The PDK used here is ASAP7 with modified .lib files: the timing, capacitance and power values were changed, while the .lef, .gds and wire RC files are unchanged. All results below are for the modified .lib, and differ from what the original PDK gives.

[config.mk]
export PLATFORM = asap7
export DESIGN_NAME = cla_seq_adder
export DESIGN_NICKNAME = d
export VERILOG_FILES = /design/src/rtl/cla_seq_adder.sv
export SDC_FILE = /design/constraint.sdc
export NUM_CORES = 1
export LEC_CHECK = 0
export BC_NLDM_LIB_FILES = /design/modified/asap7sc7p5t_AO_RVT_FF_nldm_211120.lib /design/modified/asap7sc7p5t_INVBUF_RVT_FF_nldm_220122.lib /design/modified/asap7sc7p5t_OA_RVT_FF_nldm_211120.lib /design/modified/asap7sc7p5t_SIMPLE_RVT_FF_nldm_211120.lib /design/modified/asap7sc7p5t_SEQ_RVT_FF_nldm_220123.lib
export BUFFER_PORTS_ARGS = -buffer_cell BUFx2_ASAP7_75t_R
export CAP_MARGIN = 30
export CORE_MARGIN = 1
export CORE_UTILIZATION = 61
export CORNER = BC
export DETAILED_ROUTE_END_ITERATION = 8
export MAX_ROUTING_LAYER = M5
export PLACE_DENSITY = 0.89
export SYNTH_ARGS = -nofsm -noshare
export SYNTH_HDL_FRONTEND = slang
export SYNTH_SLANG_ARGS = --single-unit
[constraint.sdc]
# times in ps, capacitances in fF
create_clock -name clk -period 427 [get_ports clk]
set_input_delay 0 -clock clk [delete_from_list [all_inputs] [get_ports clk]]
set_output_delay 0 -clock clk [all_outputs]
set_load 0.5 [all_outputs]
[src/rtl/cla_seq_adder.sv]
// ---------------------------------------------------------------------------
// cla_seq_adder
//
// Time-multiplexed WIDTH-bit adder. A single 4-bit carry-lookahead slice is
// reused for WIDTH/4 consecutive cycles, least significant nibble first, with
// the inter-nibble carry held in a flop between passes. Operands arrive on a
// valid/ready handshake and the result leaves on a second valid/ready
// handshake; the block handles one operation at a time.
//
// Optional feature macro: CLA_SEQ_SUB_EN
//   defined   : op_sub=1 at acceptance computes a-b (B inverted, carry-in 1,
//               cin ignored); cout=1 then means "no borrow".
//   undefined : op_sub is ignored and the block always computes a+b+cin.
//
// Ports:
//   clk        clock, all state changes on the rising edge
//   rst        synchronous active-high reset
//   in_valid   operand strobe
//   in_ready   operands accepted this cycle if in_valid (high only in IDLE)
//   a, b       WIDTH-bit operands
//   cin        carry into bit 0
//   op_sub     subtract request (only with CLA_SEQ_SUB_EN)
//   out_valid  result available (DONE state)
//   out_ready  consumer takes the result
//   sum        WIDTH-bit result
//   cout       carry out of bit WIDTH-1
//   ovf        signed overflow of the (possibly inverted-B) addition
// ---------------------------------------------------------------------------

// 4-bit carry-lookahead slice, purely combinational.
module cla4 (
   input  logic [3:0] a,
   input  logic [3:0] b,
   input  logic       ci,
   output logic [3:0] s,
   output logic       co
);
   logic [3:0] p;
   logic [3:0] g;
   logic [4:0] c;

   assign p = a ^ b;
   assign g = a & b;

   // Every carry is expanded directly from ci, so no carry waits on another.
   assign c[0] = ci;
   assign c[1] = g[0] | (p[0] & ci);
   assign c[2] = g[1] | (p[1] & g[0]) | (p[1] & p[0] & ci);
   assign c[3] = g[2] | (p[2] & g[1]) | (p[2] & p[1] & g[0])
               | (p[2] & p[1] & p[0] & ci);
   assign c[4] = g[3] | (p[3] & g[2]) | (p[3] & p[2] & g[1])
               | (p[3] & p[2] & p[1] & g[0])
               | (p[3] & p[2] & p[1] & p[0] & ci);

   assign s  = p ^ c[3:0];
   assign co = c[4];
endmodule

module cla_seq_adder #(
   parameter int WIDTH = 16
) (
   input  logic             clk,
   input  logic             rst,
   input  logic             in_valid,
   output logic             in_ready,
   input  logic [WIDTH-1:0] a,
   input  logic [WIDTH-1:0] b,
   input  logic             cin,
   input  logic             op_sub,
   output logic             out_valid,
   input  logic             out_ready,
   output logic [WIDTH-1:0] sum,
   output logic             cout,
   output logic             ovf
);
   localparam int NSLICE = WIDTH / 4;
   localparam int IW     = (NSLICE > 1) ? $clog2(NSLICE) : 1;

   typedef enum logic [1:0] {IDLE, RUN, DONE} state_t;

   state_t state;
   state_t state_nxt;

   // Operands and result are held nibble-wise so the slice is fed by index.
   logic [NSLICE-1:0][3:0] a_q;
   logic [NSLICE-1:0][3:0] b_q;
   logic [NSLICE-1:0][3:0] sum_q;
   logic                   carry_q;
   logic                   cout_q;
   logic                   ovf_q;
   logic [IW-1:0]          idx;

   logic [WIDTH-1:0] b_load;
   logic             c_load;
   logic             accept;
   logic             last;
   logic [3:0]       s_nib;
   logic             s_co;

`ifdef CLA_SEQ_SUB_EN
   // Subtraction is a + ~b + 1; the incoming cin is not used in that case.
   assign b_load = op_sub ? ~b   : b;
   assign c_load = op_sub ? 1'b1 : cin;
`else
   logic unused_op_sub;
   assign unused_op_sub = op_sub;
   assign b_load = b;
   assign c_load = cin;
`endif

   assign accept = in_valid & in_ready;
   assign last   = (idx == IW'(NSLICE - 1));

   cla4 u_slice (
      .a  (a_q[idx]),
      .b  (b_q[idx]),
      .ci (carry_q),
      .s  (s_nib),
      .co (s_co)
   );

   // ---------------- FSM: state register ----------------
   // NOTE: sequential state uses non-blocking (<=) so every flop samples the
   // pre-edge values, independent of the order the blocks are evaluated.
   always_ff @(posedge clk) begin
      if (rst) state <= IDLE;
      else     state <= state_nxt;
   end

   // ---------------- FSM: next-state logic ----------------
   always_comb begin
      // NOTE: default first, so no path through the case leaves state_nxt
      // unassigned and infers a latch.
      state_nxt = state;
      case (state)
         IDLE:    if (accept)    state_nxt = RUN;
         RUN:     if (last)      state_nxt = DONE;
         DONE:    if (out_ready) state_nxt = IDLE;
         default:                state_nxt = IDLE;
      endcase
   end

   // ---------------- FSM: outputs ----------------
   always_comb begin
      in_ready  = (state == IDLE);
      out_valid = (state == DONE);
   end

   // ---------------- Operand registers ----------------
   // NOTE: operand latches carry no reset; they are loaded on every accept
   // and read only in RUN, so their power-up contents are never observed.
   always_ff @(posedge clk) begin
      if (accept) begin
         a_q <= a;
         b_q <= b_load;
      end
   end

   // ---------------- Slice sequencing and result ----------------
   always_ff @(posedge clk) begin
      if (rst) begin
         sum_q   <= '0;
         carry_q <= 1'b0;
         cout_q  <= 1'b0;
         ovf_q   <= 1'b0;
         idx     <= '0;
      end else begin
         case (state)
            IDLE: begin
               if (accept) begin
                  sum_q   <= '0;
                  carry_q <= c_load;
                  idx     <= '0;
               end
            end
            RUN: begin
               sum_q[idx] <= s_nib;
               carry_q    <= s_co;
               idx        <= idx + 1'b1;
               if (last) begin
                  cout_q <= s_co;
                  // a^b^s at the MSB recovers the carry into the MSB; it
                  // differing from the carry out is signed overflow.
                  ovf_q  <= a_q[NSLICE-1][3] ^ b_q[NSLICE-1][3]
                          ^ s_nib[3] ^ s_co;
               end
            end
            default: ;
         endcase
      end
   end

   assign sum  = sum_q;
   assign cout = cout_q;
   assign ovf  = ovf_q;
endmodule

[asap7_excerpts/config.mk]
# From asap7/config.mk (excerpt)
# A value set with ?= is a default, which the design's own settings replace.
export DONT_USE_CELLS          = *x1p*_ASAP7* *xp*_ASAP7*
export DONT_USE_CELLS          += SDF* ICG*
export IO_PLACER_H             ?= M4
export IO_PLACER_V             ?= M5
export MIN_ROUTING_LAYER       ?= M2
export MIN_CLK_ROUTING_LAYER   ?= M4
export MAX_ROUTING_LAYER       ?= M7
[asap7_excerpts/tech.lef]
# From asap7/lef/asap7_tech_1x_201209.lef (excerpt)
LAYER M2
  TYPE ROUTING ;
  DIRECTION HORIZONTAL ;
  WIDTH 0.018 ;
  PITCH 0.045 0.036 ;
END M2
LAYER M3
  TYPE ROUTING ;
  DIRECTION VERTICAL ;
  PITCH 0.036 ;
  WIDTH 0.018 ;
END M3
LAYER M4
  TYPE ROUTING ;
  DIRECTION HORIZONTAL ;
  PITCH 0.048 ;
  WIDTH 0.024 ;
END M4
LAYER M5
  TYPE ROUTING ;
  DIRECTION VERTICAL ;
  PITCH 0.048 ;
  WIDTH 0.024 ;
END M5
LAYER M6
  TYPE ROUTING ;
  DIRECTION HORIZONTAL ;
  PITCH 0.064 ;
  WIDTH 0.032 ;
END M6
LAYER M7
  TYPE ROUTING ;
  DIRECTION VERTICAL ;
  PITCH 0.064 ;
  WIDTH 0.032 ;
  TYPE ROUTING ;
  DIRECTION VERTICAL ;
END M7
# From asap7/lef/asap7sc7p5t_28_R_1x_220121a.lef (excerpt)
SITE asap7sc7p5t
  CLASS CORE ;
  SIZE 0.054 BY 0.270 ;
END asap7sc7p5t
[asap7_excerpts/setRC.tcl]
# From asap7/setRC.tcl (excerpt)
# Resistance in kohm and capacitance in fF, per um of wire. Final timing uses extracted values instead.
set_layer_rc -layer M2 -resistance 4.62311E-02 -capacitance 1.84542E-01
set_layer_rc -layer M3 -resistance 3.63251E-02 -capacitance 1.53955E-01
set_layer_rc -layer M4 -resistance 2.03083E-02 -capacitance 1.89434E-01
set_layer_rc -layer M5 -resistance 1.93005E-02 -capacitance 1.71593E-01
set_layer_rc -layer M6 -resistance 1.18619E-02 -capacitance 1.76146E-01
set_layer_rc -layer M7 -resistance 1.25311E-02 -capacitance 1.47030E-01
set_wire_rc -signal -resistance 3.23151E-02 -capacitance 1.73323E-01
set_wire_rc -clock -resistance 5.13971E-02 -capacitance 1.44549E-01
[asap7_excerpts/modified/cells.lib]
/* modified .lib: these are not the original PDK's values */
/* Excerpt of the modified library that the flow read. It holds, for a selection of cell families,
   the type with the most total area after synthesis (run 1). Some cells of the worst setup path
   after synthesis (run 1) are included. Some of that path's arcs have their delay table, with only
   the index points near the path's slews and loads. Of an arc's conditions, only those that set its
   delay on the path are kept. The other tables are samples, cut to their first index points. All
   files have the units and conditions of the first. Other cells, attributes and tables are omitted.
   */
/* /design/modified/asap7sc7p5t_AO_RVT_FF_nldm_211120.lib (modified) */
library (asap7sc7p5t_AO_RVT_FF_nldm_211120) {
  delay_model : table_lookup;
  capacitive_load_unit (1,ff);
  leakage_power_unit : "1pW";
  time_unit : "1ps";
  voltage_unit : "1V";
  nom_voltage : 0.77;
  lu_table_template (delay_template_7x7_x1) {
    variable_1 : input_net_transition;
    variable_2 : total_output_net_capacitance;
  }
  power_lut_template (power_template_7x7_x1) {
    variable_1 : input_transition_time;
    variable_2 : total_output_net_capacitance;
  }
  cell (AO21x1_ASAP7_75t_R) {
    area : 0.08748;
    leakage_power () {
      value : 163.21;
    }
    pin (Y) {
      direction : output;
      function : "(A1 * A2) + (B)";
      timing () {
        related_pin : "B";
        timing_sense : positive_unate;
        timing_type : combinational;
        when : "(!A1 * A2)";
        cell_fall (delay_template_7x7_x1) {
          index_1 ("5, 10, 20");
          index_2 ("2.88, 5.76");
          values ( \
            "15.5114, 20.6308", \
            "16.3293, 21.4565", \
            "17.9078, 23.0375" \
          );
        }
      }
      internal_power () {
        related_pin : "B";
        when : "(!A1 * !A2)";
        rise_power (power_template_7x7_x1) {
          index_1 ("5, 10");
          index_2 ("0.72, 1.44, 2.88");
          values ( \
            "0.135774, 0.142161, 0.1477", \
            "0.129254, 0.13451, 0.140244" \
          );
        }
      }
    }
    pin (A1) {
      direction : input;
      capacitance : 0.582808;
    }
    pin (A2) {
      direction : input;
      capacitance : 0.596123;
    }
    pin (B) {
      direction : input;
      capacitance : 0.596395;
    }
  }
}
/* /design/modified/asap7sc7p5t_INVBUF_RVT_FF_nldm_220122.lib (modified) */
library (asap7sc7p5t_INVBUF_RVT_FF_nldm_211120) {
  lu_table_template (delay_template_7x7_x1) {
    variable_1 : input_net_transition;
    variable_2 : total_output_net_capacitance;
  }
  cell (BUFx2_ASAP7_75t_R) {
    area : 0.0729;
    leakage_power () {
      value : 141.775;
    }
    pin (Y) {
      direction : output;
      function : "A";
    }
    pin (A) {
      direction : input;
      capacitance : 0.646287;
    }
  }
  cell (BUFx3_ASAP7_75t_R) {
    area : 0.08748;
    pin (Y) {
      direction : output;
      function : "A";
      timing () {
        related_pin : "A";
        timing_sense : positive_unate;
        timing_type : combinational;
        cell_rise (delay_template_7x7_x1) {
          index_1 ("5, 10, 20");
          index_2 ("5.76, 11.52");
          values ( \
            "14.7133, 19.5497", \
            "16.0746, 20.9041", \
            "18.5589, 23.3492" \
          );
        }
      }
    }
    pin (A) {
      direction : input;
      capacitance : 0.776735;
    }
  }
  cell (INVx1_ASAP7_75t_R) {
    area : 0.04374;
    leakage_power () {
      value : 84.8021;
    }
    pin (Y) {
      direction : output;
      function : "!A";
      timing () {
        related_pin : "A";
        timing_sense : negative_unate;
        timing_type : combinational;
        cell_rise (delay_template_7x7_x1) {
          index_1 ("10, 20");
          index_2 ("1.44, 2.88");
          values ( \
            "7.98289, 11.4553", \
            "10.5147, 14.6276" \
          );
        }
      }
    }
    pin (A) {
      direction : input;
      capacitance : 0.806785;
    }
  }
}
/* /design/modified/asap7sc7p5t_OA_RVT_FF_nldm_211120.lib (modified) */
library (asap7sc7p5t_OA_RVT_FF_nldm_211120) {
  lu_table_template (delay_template_7x7_x1) {
    variable_1 : input_net_transition;
    variable_2 : total_output_net_capacitance;
  }
  cell (OA211x2_ASAP7_75t_R) {
    area : 0.11664;
    pin (Y) {
      direction : output;
      function : "(A1 * B * C) + (A2 * B * C)";
      timing () {
        related_pin : "B";
        timing_sense : positive_unate;
        timing_type : combinational;
        when : "(A1 * A2 * C)";
        cell_fall (delay_template_7x7_x1) {
          index_1 ("5, 10");
          index_2 ("1.44, 2.88");
          values ( \
            "15.0868, 16.7854", \
            "16.0212, 17.7178" \
          );
        }
      }
    }
    pin (A1) {
      direction : input;
      capacitance : 0.535754;
    }
    pin (A2) {
      direction : input;
      capacitance : 0.564715;
    }
    pin (B) {
      direction : input;
      capacitance : 0.432647;
    }
    pin (C) {
      direction : input;
      capacitance : 0.442788;
    }
  }
  cell (OA21x2_ASAP7_75t_R) {
    area : 0.10206;
    leakage_power () {
      value : 208.372;
    }
    pin (Y) {
      direction : output;
      function : "(A1 * B) + (A2 * B)";
    }
    pin (A1) {
      direction : input;
      capacitance : 0.612173;
    }
    pin (A2) {
      direction : input;
      capacitance : 0.642005;
    }
    pin (B) {
      direction : input;
      capacitance : 0.629958;
    }
  }
}
/* /design/modified/asap7sc7p5t_SIMPLE_RVT_FF_nldm_211120.lib (modified) */
library (asap7sc7p5t_SIMPLE_RVT_FF_nldm_250407) {
  lu_table_template (delay_template_7x7) {
    variable_1 : input_net_transition;
    variable_2 : total_output_net_capacitance;
  }
  power_lut_template (power_template_7x7) {
    variable_1 : input_transition_time;
    variable_2 : total_output_net_capacitance;
  }
  cell (AND2x2_ASAP7_75t_R) {
    area : 0.08748;
    cell_leakage_power : 127.031;
    leakage_power () {
      value : 127.031;
    }
    pin (Y) {
      direction : output;
      function : "(A * B)";
    }
    pin (A) {
      direction : input;
      capacitance : 0.599459;
    }
    pin (B) {
      direction : input;
      capacitance : 0.611632;
    }
  }
  cell (AND4x1_ASAP7_75t_R) {
    area : 0.10206;
    pin (Y) {
      direction : output;
      function : "(A * B * C * D)";
      timing () {
        related_pin : "D";
        timing_sense : positive_unate;
        timing_type : combinational;
        cell_rise (delay_template_7x7) {
          index_1 ("5, 10, 20");
          index_2 ("0.72, 1.44, 2.88");
          values ( \
            "18.525, 21.0079, 25.1721", \
            "19.0383, 21.5189, 25.6779", \
            "19.9328, 22.4131, 26.5688" \
          );
        }
      }
    }
    pin (A) {
      direction : input;
      capacitance : 0.697045;
    }
    pin (B) {
      direction : input;
      capacitance : 0.650691;
    }
    pin (C) {
      direction : input;
      capacitance : 0.648838;
    }
    pin (D) {
      direction : input;
      capacitance : 0.667859;
    }
  }
  cell (FAx1_ASAP7_75t_R) {
    area : 0.20412;
    cell_leakage_power : 319.946;
    leakage_power () {
      value : 319.946;
    }
    pin (CON) {
      direction : output;
      function : "(!A * !B) + (!A * !CI) + (!B * !CI)";
      timing () {
        related_pin : "B";
        timing_sense : negative_unate;
        timing_type : combinational;
        when : "(A * !CI)";
        cell_fall (delay_template_7x7) {
          index_1 ("10, 20, 40");
          index_2 ("0.72, 1.44");
          values ( \
            "8.95283, 10.9734", \
            "10.8656, 12.9027", \
            "13.6021, 16.2371" \
          );
        }
      }
    }
    pin (SN) {
      direction : output;
      function : "(A * B * !CI) + (A * !B * CI) + (!A * B * CI) + (!A * !B * !CI)";
    }
    pin (A) {
      direction : input;
      capacitance : 2.00241;
    }
    pin (B) {
      direction : input;
      capacitance : 2.19714;
    }
    pin (CI) {
      direction : input;
      capacitance : 1.61826;
    }
  }
  cell (NAND2x1_ASAP7_75t_R) {
    area : 0.08748;
    cell_leakage_power : 152.618;
    leakage_power () {
      value : 152.618;
    }
    pin (Y) {
      direction : output;
      function : "(!A) + (!B)";
      timing () {
        related_pin : "B";
        timing_sense : negative_unate;
        timing_type : combinational;
        cell_fall (delay_template_7x7) {
          index_1 ("10, 20");
          index_2 ("0.72, 1.44");
          values ( \
            "6.09031, 7.88591", \
            "7.37594, 9.7595" \
          );
        }
      }
    }
    pin (A) {
      direction : input;
      capacitance : 1.2732;
    }
    pin (B) {
      direction : input;
      capacitance : 1.27505;
    }
  }
  cell (NOR2x1_ASAP7_75t_R) {
    area : 0.08748;
    cell_leakage_power : 96.7918;
    leakage_power () {
      value : 96.7918;
    }
    pin (Y) {
      direction : output;
      function : "(!A * !B)";
      timing () {
        related_pin : "A";
        timing_sense : negative_unate;
        timing_type : combinational;
        cell_rise (delay_template_7x7) {
          index_1 ("5, 10, 20");
          index_2 ("0.72, 1.44");
          values ( \
            "4.8051, 6.14292", \
            "5.6682, 7.04872", \
            "6.78015, 8.42611" \
          );
        }
      }
      internal_power () {
        related_pin : "B";
        rise_power (power_template_7x7) {
          index_1 ("5, 10, 20");
          index_2 ("0.72, 1.44");
          values ( \
            "0.582777, 0.596245", \
            "0.567803, 0.578972", \
            "0.565157, 0.570824" \
          );
        }
      }
    }
    pin (A) {
      direction : input;
      capacitance : 1.23107;
    }
    pin (B) {
      direction : input;
      capacitance : 1.24773;
    }
  }
  cell (OR3x1_ASAP7_75t_R) {
    area : 0.08748;
    cell_leakage_power : 150.71;
    leakage_power () {
      value : 150.71;
    }
    pin (Y) {
      direction : output;
      function : "(A) + (B) + (C)";
    }
    pin (A) {
      direction : input;
      capacitance : 0.542567;
    }
    pin (B) {
      direction : input;
      capacitance : 0.508945;
    }
    pin (C) {
      direction : input;
      capacitance : 0.536402;
    }
  }
  cell (OR3x2_ASAP7_75t_R) {
    area : 0.10206;
    pin (Y) {
      direction : output;
      function : "(A) + (B) + (C)";
      timing () {
        related_pin : "A";
        timing_sense : positive_unate;
        timing_type : combinational;
        cell_rise (delay_template_7x7) {
          index_1 ("5, 10, 20");
          index_2 ("1.44, 2.88");
          values ( \
            "9.4883, 11.3194", \
            "10.7477, 12.5768", \
            "12.7633, 14.6185" \
          );
        }
      }
    }
    pin (A) {
      direction : input;
      capacitance : 0.543294;
    }
    pin (B) {
      direction : input;
      capacitance : 0.508901;
    }
    pin (C) {
      direction : input;
      capacitance : 0.534029;
    }
  }
  cell (XNOR2x1_ASAP7_75t_R) {
    area : 0.17496;
    pin (Y) {
      direction : output;
      function : "(A * B) + (!A * !B)";
      timing () {
        related_pin : "A";
        timing_sense : non_unate;
        timing_type : combinational;
        cell_rise (delay_template_7x7) {
          index_1 ("5, 10, 20");
          index_2 ("1.44, 2.88, 5.76");
          values ( \
            "7.98514, 11.2207, 17.5128", \
            "9.28633, 12.5192, 18.8394", \
            "11.787, 15.2414, 21.542" \
          );
        }
      }
    }
    pin (A) {
      direction : input;
      capacitance : 1.71484;
    }
    pin (B) {
      direction : input;
      capacitance : 1.73322;
    }
  }
  cell (XNOR2x2_ASAP7_75t_R) {
    area : 0.16038;
    cell_leakage_power : 262.421;
    leakage_power () {
      value : 262.421;
    }
    pin (Y) {
      direction : output;
      function : "(A * B) + (!A * !B)";
    }
    pin (A) {
      direction : input;
      capacitance : 1.10388;
    }
    pin (B) {
      direction : input;
      capacitance : 1.03463;
    }
  }
}
/* /design/modified/asap7sc7p5t_SEQ_RVT_FF_nldm_220123.lib (modified) */
library (asap7sc7p5t_SEQ_RVT_FF_nldm_220123) {
  lu_table_template (delay_template_7x7) {
    variable_1 : input_net_transition;
    variable_2 : total_output_net_capacitance;
  }
  power_lut_template (passive_power_template_7x1) {
    variable_1 : input_transition_time;
  }
  cell (DFFHQNx1_ASAP7_75t_R) {
    area : 0.2916;
    leakage_power () {
      value : 343.591;
    }
    pin (QN) {
      direction : output;
      function : "IQN";
      timing () {
        related_pin : "CLK";
        timing_sense : non_unate;
        timing_type : rising_edge;
        cell_rise (delay_template_7x7) {
          index_1 ("5, 10");
          index_2 ("2.88, 5.76, 11.52");
          values ( \
            "42.1076, 51.133, 66.9317", \
            "43.6315, 52.6772, 68.4889" \
          );
        }
      }
    }
    pin (CLK) {
      direction : input;
      capacitance : 0.53767;
      internal_power () {
        when : "(!D * !QN)";
        fall_power (passive_power_template_7x1) {
          index_1 ("5, 10, 20");
          values ( \
            "0.810231, 0.803691, 0.79787" \
          );
        }
      }
    }
    pin (D) {
      direction : input;
      capacitance : 0.639991;
    }
    ff (IQN,IQNN) {
      clocked_on : "CLK";
      next_state : "!D";
    }
  }
}
The following results are with the modified .lib, not the original.
== After elaboration in Yosys (flattened, before gate mapping) ==
Index checks and enable logic that the tools add are counted.

* Div/mod/pow operators: 0
* Multiplexer cells: 17
* Order comparisons: 2
* Eq/ne operators: 6
* $mul: 0
* Reduce and logical (&&, ||, !) cells: 6
* Shift operators: 0
* Add/sub/neg operators: 1
* Bitwise operators: 33

{| class="wikitable"
|+ Operators by type and width
! cell !! number
|-
| 16-bit one-hot mux with 2 select lines || 1
|-
| 1-bit bitwise AND || 17
|-
| 4-bit binary-select mux with 2-bit select || 2
|-
| 16-bit bitwise mux || 1
|-
| 16-bit two-way mux || 1
|-
| 4-bit two-way mux || 3
|-
| 1-bit bitwise OR || 10
|-
| 4-bit demux with 2-bit select || 1
|-
| 2-bit two-way mux || 4
|-
| 4-bit XOR || 2
|-
| 2-bit one-hot mux with 3 select lines || 1
|-
| 4-bit bitwise AND || 1
|-
| 2-bit == test (second input constant) || 2
|-
| 2-bit by 1-bit != test with 1-bit output (second input constant) || 2
|-
| 2-bit one-hot mux with 2 select lines || 1
|-
| 2-bit AND reduction || 2
|-
| 2-bit by 3-bit less-than comparator with 1-bit output (second input constant) || 1
|-
| 3-bit AND reduction || 1
|-
| 1-bit XOR || 3
|-
| 2-bit by 1-bit adder with 2-bit output (second input constant) || 1
|-
| 2-bit by 1-bit == test with 1-bit output (second input constant) || 1
|-
| 2-bit by 1-bit >= comparator with 1-bit output (second input constant) || 1
|-
| 2-bit zero test || 1
|-
| 2-bit != test (second input constant) || 1
|-
| 4 further kinds || 4
|}

* Input port bits: 38
* Bits in latches: 0
* Bits in read-only memories: 0
* Register bits after elaboration: 55
* Memories: 0
* Bits in writable memories: 0

== Longest topological paths before layout ==
Gate-level depths: netlist (run 1).

* Word-level depth: 10
* Gate-level depth with buffers: 14

== Hierarchy ==
Synthesis (run 1) repeated with hierarchy kept, for this count alone.

* Cells, all modules: 308
* Area total of the unflattened synthesis: 39.672 µm²

{| class="wikitable"
|+ By module, submodules not included
! module !! area each (µm²) !! cells an instance !! seq. area each (µm²) !! instances
|-
| cla_seq_adder || 38.039 || 295 || 16.038 || 1
|-
| cla4 || 1.633 || 13 || 0.000 || 1
|}

== Worst setup path before layout (run 1) ==
OpenSTA, ideal clock, no wires.

* Path type: register -> register
* Start point: register idx[1]
* End point: register ovf_q, in the netlist ovf
* Arrival: 247.8 ps
* Buffers on the path: 2
* Stages on the path, launching flop included: 15
* Setup slack: 164.6 ps
* Clock period less this slack: 262.4 ps
* Cell sequence: DFFHQNx1 BUFx12f BUFx3 NAND2x1 OA211x2 AO21x1 INVx1 FAx1 INVx1 AOI21x1 OR4x1 AO32x2 XNOR2x1 AND4x1 OR3x2

* Cells in the longest elaborated chain, start to end: 10

{| class="wikitable"
|+ Ends and longest elaborated chain
! element !! line !! RTL
|-
| start: declaration || 91 || <nowiki>logic [IW-1:0] idx;</nowiki>
|-
| start signal: assignment || 179 || <nowiki>idx <= idx + 1'b1;</nowiki>
|-
| 4-bit binary-select mux with 2-bit select (on tied branches) || 115, 116 ||
|-
| 4-bit two-way mux (on tied branches) || 115, 116 ||
|-
| 4-bit XOR / 4-bit bitwise AND (equally long branches) || 42, 43 ||
|-
| 1-bit bitwise AND (on tied branches) || 49, 50 ||
|-
| 1-bit bitwise OR, or another cell as far along || 49 || <nowiki>assign c[3] = g[2] | (p[2] & g[1]) | (p[2] & p[1] & g[0])</nowiki>
|-
| 1-bit bitwise OR / 1-bit bitwise AND (equally long branches) || 49, 50 ||
|-
| 1-bit bitwise OR || 50 || <nowiki>| (p[2] & p[1] & p[0] & ci);</nowiki>
|-
| 4-bit XOR || 55 || <nowiki>assign s = p ^ c[3:0];</nowiki>
|-
| 1-bit XOR (2 in a row) || 185 || <nowiki>^ s_nib[3] ^ s_co;</nowiki>
|-
| end signal: assignment || 184 || <nowiki>ovf_q <= a_q[NSLICE-1][3] ^ b_q[NSLICE-1][3]</nowiki>
|-
| end: declaration || 90 || <nowiki>logic ovf_q;</nowiki>
|}

Parallel ways exist; a longest one is shown, timed or not. The select of a mux whose other input is x is not followed.
A chain may end at the register's enable or synchronous reset.

== Worst setup path in the final report (run 1) ==
* Start point: register idx[0]
* End point: register ovf_q, in the netlist ovf

Same word-level chain as after synthesis.

== Cells and area after synthesis (run 1), for the excerpt's cell types ==
{| class="wikitable"
|+ Cells by type
! cell type !! number !! area (µm²)
|-
| DFFHQNx1 || 55 || 16.038
|-
| NOR2x1 || 44 || 3.849
|-
| AO21x1 || 35 || 3.062
|-
| OR3x1 || 21 || 1.837
|-
| INVx1 || 39 || 1.706
|-
| NAND2x1 || 19 || 1.662
|-
| OA21x2 || 15 || 1.531
|-
| OA211x2 || 11 || 1.283
|-
| AND2x2 || 11 || 0.962
|-
| BUFx2 || 12 || 0.875
|-
| XNOR2x2 || 5 || 0.802
|-
| AND4x1 || 2 || 0.204
|-
| FAx1 || 1 || 0.204
|-
| BUFx3 || 2 || 0.175
|-
| XNOR2x1 || 1 || 0.175
|-
| OR3x2 || 1 || 0.102
|-
| types not in the excerpt (19) || 52 || 7.159
|-
| total || 326 || 41.626
|}

== Slew, load and delay along the worst setup path after synthesis (run 1) ==
OpenSTA, ideal clock, no wires.

* Path type: register -> register
* Clock arrival at the launching flip-flop: 0.0 ps

{| class="wikitable"
|+ Arcs
! cell type !! pins !! transitions !! slew at the input (ps) !! fanout !! load (fF) !! arc delay (ps)
|-
| DFFHQNx1 || CLK to QN || rise to rise || 0.0 || 4 || 5.69 || 49.4
|-
| BUFx12f || A to Y || rise to rise || 41.2 || 10 || 12.31 || 19.5
|-
| BUFx3 || A to Y || rise to rise || 10.7 || 10 || 7.82 || 18.0
|-
| NAND2x1 || B to Y || rise to fall || 17.0 || 1 || 0.43 || 6.1
|-
| OA211x2 || B to Y || fall to fall || 7.4 || 1 || 0.60 || 14.5
|-
| AO21x1 || B to Y || fall to fall || 5.4 || 3 || 2.90 || 15.6
|-
| INVx1 || A to Y || fall to rise || 12.9 || 1 || 2.19 || 10.6
|-
| FAx1 || B to CON || rise to fall || 14.7 || 2 || 1.43 || 11.8
|-
| INVx1 || A to Y || fall to rise || 16.9 || 3 || 2.77 || 13.4
|-
| AOI21x1 || B to Y || rise to fall || 18.3 || 1 || 0.52 || 5.4
|-
| OR4x1 || D to Y || fall to fall || 6.7 || 1 || 0.41 || 20.1
|-
| AO32x2 || B2 to Y || fall to fall || 6.8 || 5 || 4.16 || 23.3
|-
| XNOR2x1 || A to Y || fall to rise || 12.8 || 2 || 2.19 || 11.7
|-
| AND4x1 || D to Y || rise to rise || 16.7 || 1 || 0.54 || 19.0
|-
| OR3x2 || A to Y || rise to rise || 8.4 || 1 || 0.64 || 9.3
|}

* Arrival: 247.8 ps
* Required time: 412.4 ps
* Setup slack: 164.6 ps

The following results are with the modified .lib, not the original.
==> results of run 1 <==
[cells by family (layout without fill, tap and decap cells)]
kind of cell / after synthesis / in the layout / synth area share [%]
AOI/OAI and AO/OA: 92 / 92 / 25.32
adders and majority gates: 2 / 2 / 0.8056
and+or+nand+nor: 114 / 114 / 24.62
buffers and inverters: 57 / 246 / 8.371
DFF: 55 / 55 / 38.53
xor gates and xnor gates: 6 / 6 / 2.347
[worst reg2reg max path, stage by stage (launching register included)]
cell      delay (ps)
DFFHQNx1          77
INVx1             53
OA211x2           31
AO21x1            17
INVx1             12
FAx1              13
INVx1             16
AOI21x1            7
OR4x1             23
AO32x2            25
XNOR2x1           14
AND4x1            21
OR3x2             10
[cells in the final DEF (no fill, tap or decap), types with 2 or more instances in the layout]
cell type,Yosys,layout
NAND2x1,19,19
OR4x1,3,3
OR3x1,21,21
AND3x1,6,5
AO21x1,35,35
INVx1,39,39
OR2x2,4,4
AOI21x1,12,12
OA211x2,11,11
NOR2x1,44,44
BUFx2,12,202
AO211x2,6,6
XNOR2x2,5,5
AO221x1,2,2
AND4x1,2,2
AOI211x1,3,3
AND2x2,11,11
OA21x2,15,15
AND2x4,2,2
DFFHQNx1,55,55
OAI21x1,3,3
INVx3,0,2
[metrics by stage]
stage | setup WS (ps) | instance area, um^2
after global routing | 101.5 | 56.95
after detailed placement | 119.3 | 46.16
final | 105.0 | 56.95
after floorplan | 164.6 | 41.63
after CTS | 122.3 | 54.18
after global placement | 122.2 | 45.84
[flip-flops by register name, summed over array words and instances (netlist names)]
register and flops:
a_q 16, sum 16, idx 2, cout 1, ovf 1, b_q 16
state 2, carry_q 1
[metal layers]
metal	GRT usage, %	vias up	part of all wire, %	routed length, um
M1	-	1454	-	-
M2	21.27	1957	32	359
M3	24.59	295	54	605
M4	2.358	71	8.6	96
M5	3.505	0	4.9	55
M6	-	0	0	0
M7	-	-	0	0
[final timing paths]
kind,startpoint,to,depth (start not counted)
min,in_valid,state[0]$_SDFFE_PP0P_,5
max,idx[0]$_SDFFE_PP0P_,ovf$_SDFFE_PP0P_,12
max reg2reg,idx[0]$_SDFFE_PP0P_,ovf$_SDFFE_PP0P_,12
min reg2reg,sum[2]$_SDFFE_PP0P_,sum[2]$_SDFFE_PP0P_,2
[power by group]
part	leakage [nW]	internal [W]	switching (W)
logic	45.3	0.000130	0.0000984
registers	19.9	0.000246	0.0000227
clock network	0.680	0.0000261	0.0000680
total	65.9	0.000403	0.000189
[cell type report]
| cell class | count | share of cell area [%] |
|---|---|---|
| clock inverters | 2 | 0.2560 |
| clock buffers | 6 | 0.7680 |
| inverters | 40 | 3.098 |
| repair buffers | 198 | 25.81 |
| flip-flops and latches | 55 | 28.16 |
| well taps | 60 | 3.072 |
| multi-input cells | 214 | 38.84 |
==> metrics.yaml, run 1 <==
instances_no_fill: 575
grtUsageTotal_pct: 13.98
die_h_um: 10.26
synthTopCellsByArea: "DFFHQNx1 (39%), NOR2x1 (9.2%), AO21x1 (7.4%), OR3x1 (4.4%), INVx1 (4.1%)"
yosysWarnings: 1
arrival_ps: 360
final_util_pct: 85.66
ys_top_cells_by_count: "DFFHQNx1 (55), NOR2x1 (44), INVx1 (39), AO21x1 (35), OR3x1 (21)"
drv_slew: 0
synthArstFlopShare_pct: 0
ys_seq_elements: 55
die_area_um2: 105.3
crit_fanout: 15
avgSynthCellArea_um2: 0.1277
syn_nets: 365
worst_slew_pin_slew_ps: 135.7
path_common_cell: "INVx1"
cp_top_family: "buffers and inverters"
rrSetupSlack_ps: 105
finalPower_w: 0.0005920
regArea_um2: 16.04
startpoint_type: "flop"
grt_start_max_net_pins: 43
ctsHoldBuffers: 102
vias_per_cell: 6.569
core-area_um2: 66.48
ctsResizeCount: 0
syn_inst: 326
grt_overflow: 0
drcViolationCount: 0
initial_core_util_pct: 62.61
synth_top_cell_area_share_pct: 38.53
p_leak_nw: 65.90
path_buf_inv: 3
cts-root-buf: "BUFx2"
first_pass_iters: 4
clk_latency_ps: 43
cts_tree: "done"
wirelength_um: 1117
timing_hold_violations_final: 0
critical_path.max_stage_delay_ps: 77
fillerInstances: 253
period_minus_slack_ps: 322.0
synth_flop_cell: "DFFHQNx1"
area_growth_pct: 36.81
numPortBuffers: 56
yosysTopAreaCell: "DFFHQNx1"
ant_nets: 0
finalWeightedCongestion: 0.5651
synth_most_common_cell: "DFFHQNx1"
vdd.ir_drop.worst_mv: 3.093
setup-violations-final: 0
fin_nets: 553
rsz0062_at_grt: "no"
netlist_area_um2: 41.63
holdCritPathClass: "in -> reg"
drt_iter0_drc: 35
cts.path.max_buffers: 2
first_global_vias: 3412
num_rows: 30
status: "finished, final reports clean"
tns_ps: 0
crit_chain: "INVx1, OA211x2, AO21x1, INVx1, FAx1, INVx1, AOI21x1, OR4x1, AO32x2, XNOR2x1, AND4x1, OR3x2"
grt_pass1_wl_um: 1509
worst_path_max_delay_cell: "DFFHQNx1"
die_w_um: 10.26
place_hpwl_um: 501.9
crit_type: "reg -> reg"
drv_cap: 0
vias: 3777
yosys.cell_types.count: 35
max_slew_margin_pct: 57.58
fin_skew_ps: 4.467
antenna_cells: 0
multiInputGateArea_um2: 22.12
hold-worst-slack_ps: 0.2053
drive_above_1_share_pct: 51.65
cts.sinks: 55
post_cts.repair.setup_buffers: 0
ys_seq_area_share_pct: 38.53
clock.fmax_mhz: 3106
wl_per_cell_um: 1.943
place_inst: 427
worstPathRequired_ps: 465
h-tree-depth: 2
io_pins: 58
p_per_area_nw_per_um2: 10400
numCtsBuffers: 5
post-route-period-util_pct: 75.41
endpoint_kind: "flop"
clkTransAtPathRegs_ps: 35
(Power assumes the default switching activity.)
==> run 2, diff against run 1 <==
--- a/config.mk
+++ b/config.mk
@@ -5,15 +5,16 @@
 export SDC_FILE = /design/constraint.sdc
 export NUM_CORES = 1
 export LEC_CHECK = 0
+export ABC_AREA = 1
 export BC_NLDM_LIB_FILES = /design/modified/asap7sc7p5t_AO_RVT_FF_nldm_211120.lib /design/modified/asap7sc7p5t_INVBUF_RVT_FF_nldm_220122.lib /design/modified/asap7sc7p5t_OA_RVT_FF_nldm_211120.lib /design/modified/asap7sc7p5t_SIMPLE_RVT_FF_nldm_211120.lib /design/modified/asap7sc7p5t_SEQ_RVT_FF_nldm_220123.lib
 export BUFFER_PORTS_ARGS = -buffer_cell BUFx2_ASAP7_75t_R
 export CAP_MARGIN = 30
 export CORE_MARGIN = 1
-export CORE_UTILIZATION = 61
+export CORE_UTILIZATION = 56
 export CORNER = BC
 export DETAILED_ROUTE_END_ITERATION = 8
 export MAX_ROUTING_LAYER = M5
-export PLACE_DENSITY = 0.89
+export PLACE_DENSITY = 0.83
 export SYNTH_ARGS = -nofsm -noshare
 export SYNTH_HDL_FRONTEND = slang
 export SYNTH_SLANG_ARGS = --single-unit
==> constraint.sdc (replaced) <==
# times in ps, capacitances in fF
create_clock -name clk -period 310 [get_ports clk]
set_input_delay 0 -clock clk [delete_from_list [all_inputs] [get_ports clk]]
set_output_delay 0 -clock clk [all_outputs]
set_load 0.5 [all_outputs]
The following results are with the modified .lib, not the original.
==> run 2 against run 1 <==
Against the previous run:
- global-route usage shrank 2.0 points
- clock skew rose by 1.5 ps
- critical path depth up 1
- sequential cell count unchanged
- synthesized cell count up 2.1%
- worst hold slack gained 0.60 ps
- utilization shrank 6.3 points
- design area is 1.1% lower
- via count shrank 8.4%
- critical endpoint unchanged
- largest power group unchanged
==> metrics.yaml, run 2 <==
tns_ps: 0  # unchanged
crit_type: "reg -> reg"
grt_overflow: 0  # unchanged
synth_top_cell_area_share_pct: 39.45  # +0.93 points
r2r-end: "ovf$_SDFFE_PP0P_"
fin_nets: 564  # +2.0%
place_hpwl_um: 497.9  # -0.80%
m2_length_um: 319  # -11%
yosysWarnings: 1  # unchanged
syn_inst: 333  # +2.1%
endpoint_kind: "flop"
holdCritPathClass: "in -> reg"
hold-worst-slack_ps: 0.8047  # +0.5994 ps
worstPathRequired_ps: 345  # -120 ps
first_global_vias: 3123  # -8.5%
reg2reg_depth: 13  # +1
post-route-period-util_pct: 74.00  # -1.4 points
wirelength_um: 908  # -19%
clkTransAtPathRegs_ps: 35  # about the same
vdd.ir_drop.worst_mv: 4.410  # +43%
io_pins: 58  # unchanged
grt_pass1_wl_um: 1329  # -12%
syn_nets: 372  # +1.9%
cts.path.max_buffers: 2  # unchanged
holdPathStages: 5  # unchanged
max_slew_margin_pct: 61.41  # +3.8 points
fin_skew_ps: 5.980  # +1.514 ps
cts-root-buf: "BUFx2"
avgSynthCellArea_um2: 0.1221  # -4.4%
clock.fmax_mhz: 4359  # +40%
antenna_cells: 0  # unchanged
area_growth_pct: 38.59
numCtsBuffers: 5  # unchanged
drive_above_1_share_pct: 49.71  # -1.9 points
period_minus_slack_ps: 229.4  # -92.59 ps
die_h_um: 10.52  # +2.5%
grtUsageTotal_pct: 11.96  # -2.0 points
hp-start: "b[4]"
ys_top_cells_by_count: "NOR2x1 (72), DFFHQNx1 (55), INVx1 (44), AO21x1 (41), AND2x2 (22)"
route.m4.wl_um: 62  # -35%
cts_tree: "done"
dpl-instance-area_um2: 45.61  # -1.2%
startpoint_type: "flop"
finalWeightedCongestion: 0.5816  # +2.9%
crit_fanout: 6  # -9
die_area_um2: 110.6  # +5.1%
synth_most_common_cell: "NOR2x1"
clk_latency_ps: 41  # about the same
initial_core_util_pct: 57.28  # -5.3 points
netlist_area_um2: 40.65  # -2.3%
final_cell_mix: "BUFx2 (200), NOR2x1 (72), DFFHQNx1 (55)"
layout_commonest_cell: "BUFx2"
p_leak_nw: 64.70  # -1.8%
synth_flop_cell: "DFFHQNx1"
numPortBuffers: 56  # unchanged
drv_slew: 0  # unchanged
first_pass_iters: 4  # unchanged
ys_seq_elements: 55  # unchanged
synthArstFlopShare_pct: 0  # unchanged
status: "finished, final reports clean"
drv_cap: 0  # unchanged
worst_slew_pin_slew_ps: 123.5  # -12.26 ps
rsz0062_at_grt: "no"
vias_per_cell: 5.891  # -10%
drcViolationCount: 0  # unchanged
ctsResizeCount: 0  # unchanged
grt_start_max_net_pins: 41  # -4.7%
drt_iter0_drc: 82  # +130%
core-area_um2: 70.96  # +6.7%
die_w_um: 10.52  # +2.5%
arrival_ps: 264  # -96 ps
rrSetupSlack_ps: 81  # -24 ps
hold_end: "b_q[4]$_DFFE_PP_"
p_per_area_nw_per_um2: 14540  # +40%
setup-violations-final: 0  # unchanged
finish.instance_area_um2: 56.34  # -1.1%
h-tree-depth: 2  # unchanged
num_rows: 31  # +3.3%
wl_per_cell_um: 1.547  # -20%
cts.sinks: 55  # unchanged
timing_hold_violations_final: 0  # unchanged
r2r_start: "idx[0]$_SDFFE_PP0P_"
yosys.cell_types.count: 27  # -23%
ys_seq_area_share_pct: 39.45  # +0.93 points
m3_length_um: 505  # -17%
ant_nets: 0  # unchanged
vias: 3458  # -8.4%
yosysTopAreaCell: "DFFHQNx1"
synthTopCellsByArea: "DFFHQNx1 (39%), NOR2x1 (15%), AO21x1 (8.8%), OAI21x1 (5.2%), OA21x2 (5.0%)"
-- run 2: cell count changes in the layout (fill, tap and decap cells not counted), moves of 6 or more --
| cell | before | now |
|---|---|---|
| AO211x2 | 6 | 0 |
| NAND2x1 | 19 | 6 |
| AO32x1 | 0 | 9 |
| NOR2x1 | 44 | 72 |
| AND2x2 | 11 | 22 |
| OA211x2 | 11 | 1 |
| OAI21x1 | 3 | 18 |
| AO21x1 | 35 | 41 |
| OR3x1 | 21 | 0 |
-- run 2: worst max path at each step --
stage / slack (ps) / end / startpoint / depth (start not counted)
finish: 81 / ovf$_SDFFE_PP0P_ / idx[0]$_SDFFE_PP0P_ / 13
CTS: 82 / ovf$_SDFFE_PP0P_ / idx[0]$_SDFFE_PP0P_ / 13
global placement: 83 / ovf$_SDFFE_PP0P_ / idx[0]$_SDFFE_PP0P_ / 13
global route: 72 / ovf$_SDFFE_PP0P_ / idx[0]$_SDFFE_PP0P_ / 13
detailed placement: 81 / ovf$_SDFFE_PP0P_ / idx[0]$_SDFFE_PP0P_ / 13
floorplan: 103 / ovf$_SDFFE_PP0P_ / idx[0]$_SDFFE_PP0P_ / 14
-- run 2: repair_timing --
action / CTS / global route
endpoints found under the hold margin: 43 / 36
hold buffers: 103 / 36
setup buffers: 0 / 0
-- run 2: layout make-up --
cell class | count | area, um^2
Timing Repair Buffer | 201 | 14.80
Tap cell | 62 | 1.808
Multi-Input combinational cell | 215 | 20.91
Inverter | 47 | 2.187
Sequential cell | 55 | 16.04
Clock inverter | 1 | 0.05832
Clock buffer | 6 | 0.5395
Fill cell | 334 | 14.62
-- run 2: kinds of logic (layout without fill, tap and decap cells) --
logic type / count (synthesis) / count (layout) / share of synthesized area (%)
flops: 55 / 55 / 39.45
simple gates: 112 / 112 / 24.71
xor+xnor: 3 / 3 / 1.220
fa+ha+maj: 1 / 1 / 0.5022
buf+inv: 63 / 255 / 9.146
compound gates: 99 / 99 / 24.96
-- run 2: layer usage --
| metal | part of all wire, % | track usage [%] |
|---|---|---|
| M2 | 35 | 18.43 |
| M3 | 56 | 20.37 |
| M4 | 6.8 | 2.866 |
| M5 | 2.2 | 2.600 |
| M6 | 0 | - |
| M7 | 0 | - |
-- run 2: metrics by stage --
step	utilization (%)	std cells	worst slack [ps]	power, W
6_report	79.39	587	80.60	0.0008191
5_1_grt	79.39	587	71.59	0.0008403
3_5_place_dp	64.27	441	80.53	0.0006285
3_3_place_gp	64.27	441	82.56	0.0006260
4_1_cts	75.69	551	82.34	0.0007991
2_1_floorplan	-	333	103.2	0.0005999
-- run 2: worst max-delay path: stages, from the launching register on --
cell      delay (ps)
DFFHQNx1          69
BUFx3             25
NAND2x1            8
OA21x2             8
OAI22x1            8
INVx1             12
FAx1              17
OAI21x1           12
OAI21x1           17
NAND2x2           14
AOI21x1           10
OA21x2            10
NOR2x1             6
AOI21x1            6
-- run 2: where the power goes --
part           internal (W)  switching, W
registers          0.000340     0.0000271
clock network     0.0000448     0.0000866
logic              0.000167      0.000154
==> run 3, diff against run 2 <==
==> config.mk (replaced) <==
export PLATFORM = asap7
export DESIGN_NAME = cla_seq_adder
export DESIGN_NICKNAME = d
export VERILOG_FILES = /design/src/rtl/cla_seq_adder.sv
export SDC_FILE = /design/constraint.sdc
export NUM_CORES = 1
export LEC_CHECK = 0
export ABC_AREA = 0
export BC_NLDM_LIB_FILES = /design/modified/asap7sc7p5t_AO_RVT_FF_nldm_211120.lib /design/modified/asap7sc7p5t_INVBUF_RVT_FF_nldm_220122.lib /design/modified/asap7sc7p5t_OA_RVT_FF_nldm_211120.lib /design/modified/asap7sc7p5t_SIMPLE_RVT_FF_nldm_211120.lib /design/modified/asap7sc7p5t_SEQ_RVT_FF_nldm_220123.lib
export BUFFER_PORTS_ARGS = -buffer_cell BUFx2_ASAP7_75t_R
export CAP_MARGIN = 30
export CORE_MARGIN = 1
export CORE_UTILIZATION = 51
export CORNER = BC
export DETAILED_ROUTE_END_ITERATION = 8
export MAX_ROUTING_LAYER = M5
export PLACE_DENSITY = 0.8
export SYNTH_ARGS = -nofsm -noshare
export SYNTH_HDL_FRONTEND = slang
export SYNTH_SLANG_ARGS = --single-unit
==> constraint.sdc (replaced) <==
# times in ps, capacitances in fF
create_clock -name clk -period 200 [get_ports clk]
set_input_delay 0 -clock clk [delete_from_list [all_inputs] [get_ports clk]]
set_output_delay 0 -clock clk [all_outputs]
set_load 0.5 [all_outputs]
The following results are with the modified .lib, not the original.
==> run 3 against run 2 <==
Against the previous run:
- the run now ends with setup timing unresolved
- sequential power rose by 54%
- clock skew fell by 0.31 ps
- non-clock buffer count rose by 26
- sequential cell count did not move
- worst setup slack got worse by 110 ps
- die area rose by 10%
- wire length rose by 10%
- clock-buffer cell count fell by 1
- sequential share of layout area fell by 1.6 points
- register-to-register slack got worse by 110 ps
- design area rose by 5.9%
- critical path type unchanged
==> metrics.yaml, run 3 (same netlist as run 1, synthesis figures left out) <==
status: "complete, but fails checks"
violations: "setup timing"
worstPathRequired_ps: 234  # -111 ps
setup-violations-final: 11  # +11
die_h_um: 11.03  # +4.9%
drcViolationCount: 0  # unchanged
grt_overflow: 0  # unchanged
m2_length_um: 345  # +8.2%
first_pass_iters: 4  # unchanged
drt_iter0_drc: 97  # +18%
cts.sinks: 55  # unchanged
die_area_um2: 121.7  # +10%
r2r_start: "idx[1]$_SDFFE_PP0P_"
antenna_cells: 0  # unchanged
setup_ws_ps: -26.69  # -107.3 ps
holdCritPathClass: "in -> reg"
cts_tree: "done"
area_growth_pct: 43.29
holdPathStages: 6  # +1
hold_end: "idx[1]$_SDFFE_PP0P_"
vias: 3661  # +5.9%
crit_type: "reg -> reg"
critical_path.max_stage_delay_ps: 51  # -18 ps
clkTransAtPathRegs_ps: 38  # +3 ps
initial_core_util_pct: 52.12  # -5.2 points
finish.instance_area_um2: 59.65  # +5.9%
cts-root-buf: "BUFx2"
fin_skew_ps: 5.673  # -0.3071 ps
grtUsageTotal_pct: 11.56  # -0.39 points
endpoint_kind: "flop"
p_leak_nw: 70.25  # +8.6%
layout_commonest_cell: "BUFx2"
vdd.ir_drop.worst_mv: 6.450  # +46%
core-area_um2: 79.87  # +13%
drv_slew: 0  # unchanged
clock.fmax_mhz: 4411  # +1.2%
num_rows: 33  # +6.5%
die_w_um: 11.03  # +4.9%
m3_length_um: 552  # +9.3%
crit_chain: "BUFx6f, NAND2x1, OA211x2, AO21x2, INVx2, FAx1, INVx1, AOI21x1, OR4x1, AO32x2, XNOR2x1, AND4x1, OR3x2"
h-tree-depth: 2  # unchanged
numPortBuffers: 56  # unchanged
grt_pass1_wl_um: 1443  # +8.6%
max_slew_margin_pct: 79.47  # +18 points
cts.path.max_buffers: 2  # unchanged
place_hpwl_um: 537  # +7.9%
finalWeightedCongestion: 0.6097  # +4.8%
timing_hold_violations_final: 0  # unchanged
crit_fanout: 3  # -3
fin_nets: 582  # +3.2%
clk_latency_ps: 42  # about the same
r2r-end: "ovf$_SDFFE_PP0P_"
drv_cap: 0  # unchanged
ant_nets: 0  # unchanged
wirelength_um: 1002  # +10%
finalPower_w: 0.001308  # +60%
rrSetupSlack_ps: -27  # -107 ps
first_global_vias: 3381  # +8.3%
dpl-instance-area_um2: 48.35  # +6.0%
reg2reg_depth: 13  # unchanged
vias_per_cell: 6.002  # +1.9%
grt_start_max_net_pins: 33  # -20%
io_pins: 58  # unchanged
hp-start: "in_valid"
p_per_area_nw_per_um2: 21920  # +51%
period_minus_slack_ps: 226.7  # -2.713 ps
wl_per_cell_um: 1.643  # +6.2%
final_cell_mix: "BUFx2 (202), DFFHQNx1 (54), NOR2x1 (44)"
tns_ps: -167.0  # -167.0 ps
post-route-period-util_pct: 113.3  # +39 points
worst_slew_pin_slew_ps: 65.70  # -57.78 ps
startpoint_type: "flop"
route.m4.wl_um: 73  # +18%
rsz0062_at_grt: "yes"
numCtsBuffers: 5  # unchanged
drive_above_1_share_pct: 55.33  # +5.6 points
arrival_ps: 261  # -3 ps
worst_path_max_delay_cell: "DFFHQNx2"
[run 3: critical path, delay by kind of cell, from the launching register on]
family          cells  cell delay [ps]
compound gates      4               56
simple gates        4               52
flops               1               51
buf+inv             3               35
xor+xnor            1               12
fa+ha+maj           1               11
[run 3: what timing repair did]
action	CTS	global route
setup buffers	4	1
resized for setup	2	0
hold buffers	103	38
gates cloned	0	0
endpoints found under the setup margin	11	19
endpoints found under the hold margin	53	50
pin swaps	2	1
[run 3: stage by stage]
| step | hold slack (ps) | instances | worst slack (ps) | util [%] |
|---|---|---|---|---|
| after floorplan | 0.3859 | 326 | -44.81 | - |
| after global placement | 10.73 | 457 | -20.42 | 60.53 |
| after detailed placement | 10.83 | 457 | -23.72 | 60.53 |
| after CTS | -15.54 | 572 | -23.10 | 71.21 |
| after global routing | 1.197 | 610 | -31.75 | 74.68 |
| final | 0.6577 | 610 | -26.69 | 74.68 |
[run 3: worst max-delay path by stage]
stage | startpoint | end | slack, ps
3_3_place_gp | idx[1]$_SDFFE_PP0P_ | ovf$_SDFFE_PP0P_ | -20
4_1_cts | idx[1]$_SDFFE_PP0P_ | ovf$_SDFFE_PP0P_ | -23
2_1_floorplan | idx[1]$_SDFFE_PP0P_ | ovf$_SDFFE_PP0P_ | -45
6_report | idx[1]$_SDFFE_PP0P_ | ovf$_SDFFE_PP0P_ | -27
5_1_grt | idx[1]$_SDFFE_PP0P_ | ovf$_SDFFE_PP0P_ | -32
3_5_place_dp | idx[1]$_SDFFE_PP0P_ | ovf$_SDFFE_PP0P_ | -24
[run 3: area by class of cell]
type / instances / area (um^2)
clock buffers: 5 / 0.3645
clock inverters: 3 / 0.2187
fillers: 357 / 20.22
inverters: 40 / 1.808
multi-input cells: 214 / 22.15
flip-flops and latches: 55 / 16.05
well taps: 66 / 1.925
repair buffers: 227 / 17.13
[run 3: per-layer routing]
| layer | track usage (%) | part of all wire [%] | vias to the layer above |
|---|---|---|---|
| M2 | 17.71 | 34 | 1931 |
| M1 | - | - | 1512 |
| M3 | 19.99 | 55 | 183 |
| M7 | - | 0 | - |
| M6 | - | 0 | 0 |
| M4 | 2.431 | 7.3 | 35 |
| M5 | 2.662 | 3.1 | 0 |
[run 3: power breakdown]
group          total, W  switching, W  internal, W
clock          0.000200      0.000149    0.0000512
combinational  0.000541      0.000215     0.000326
sequential     0.000567     0.0000410     0.000526
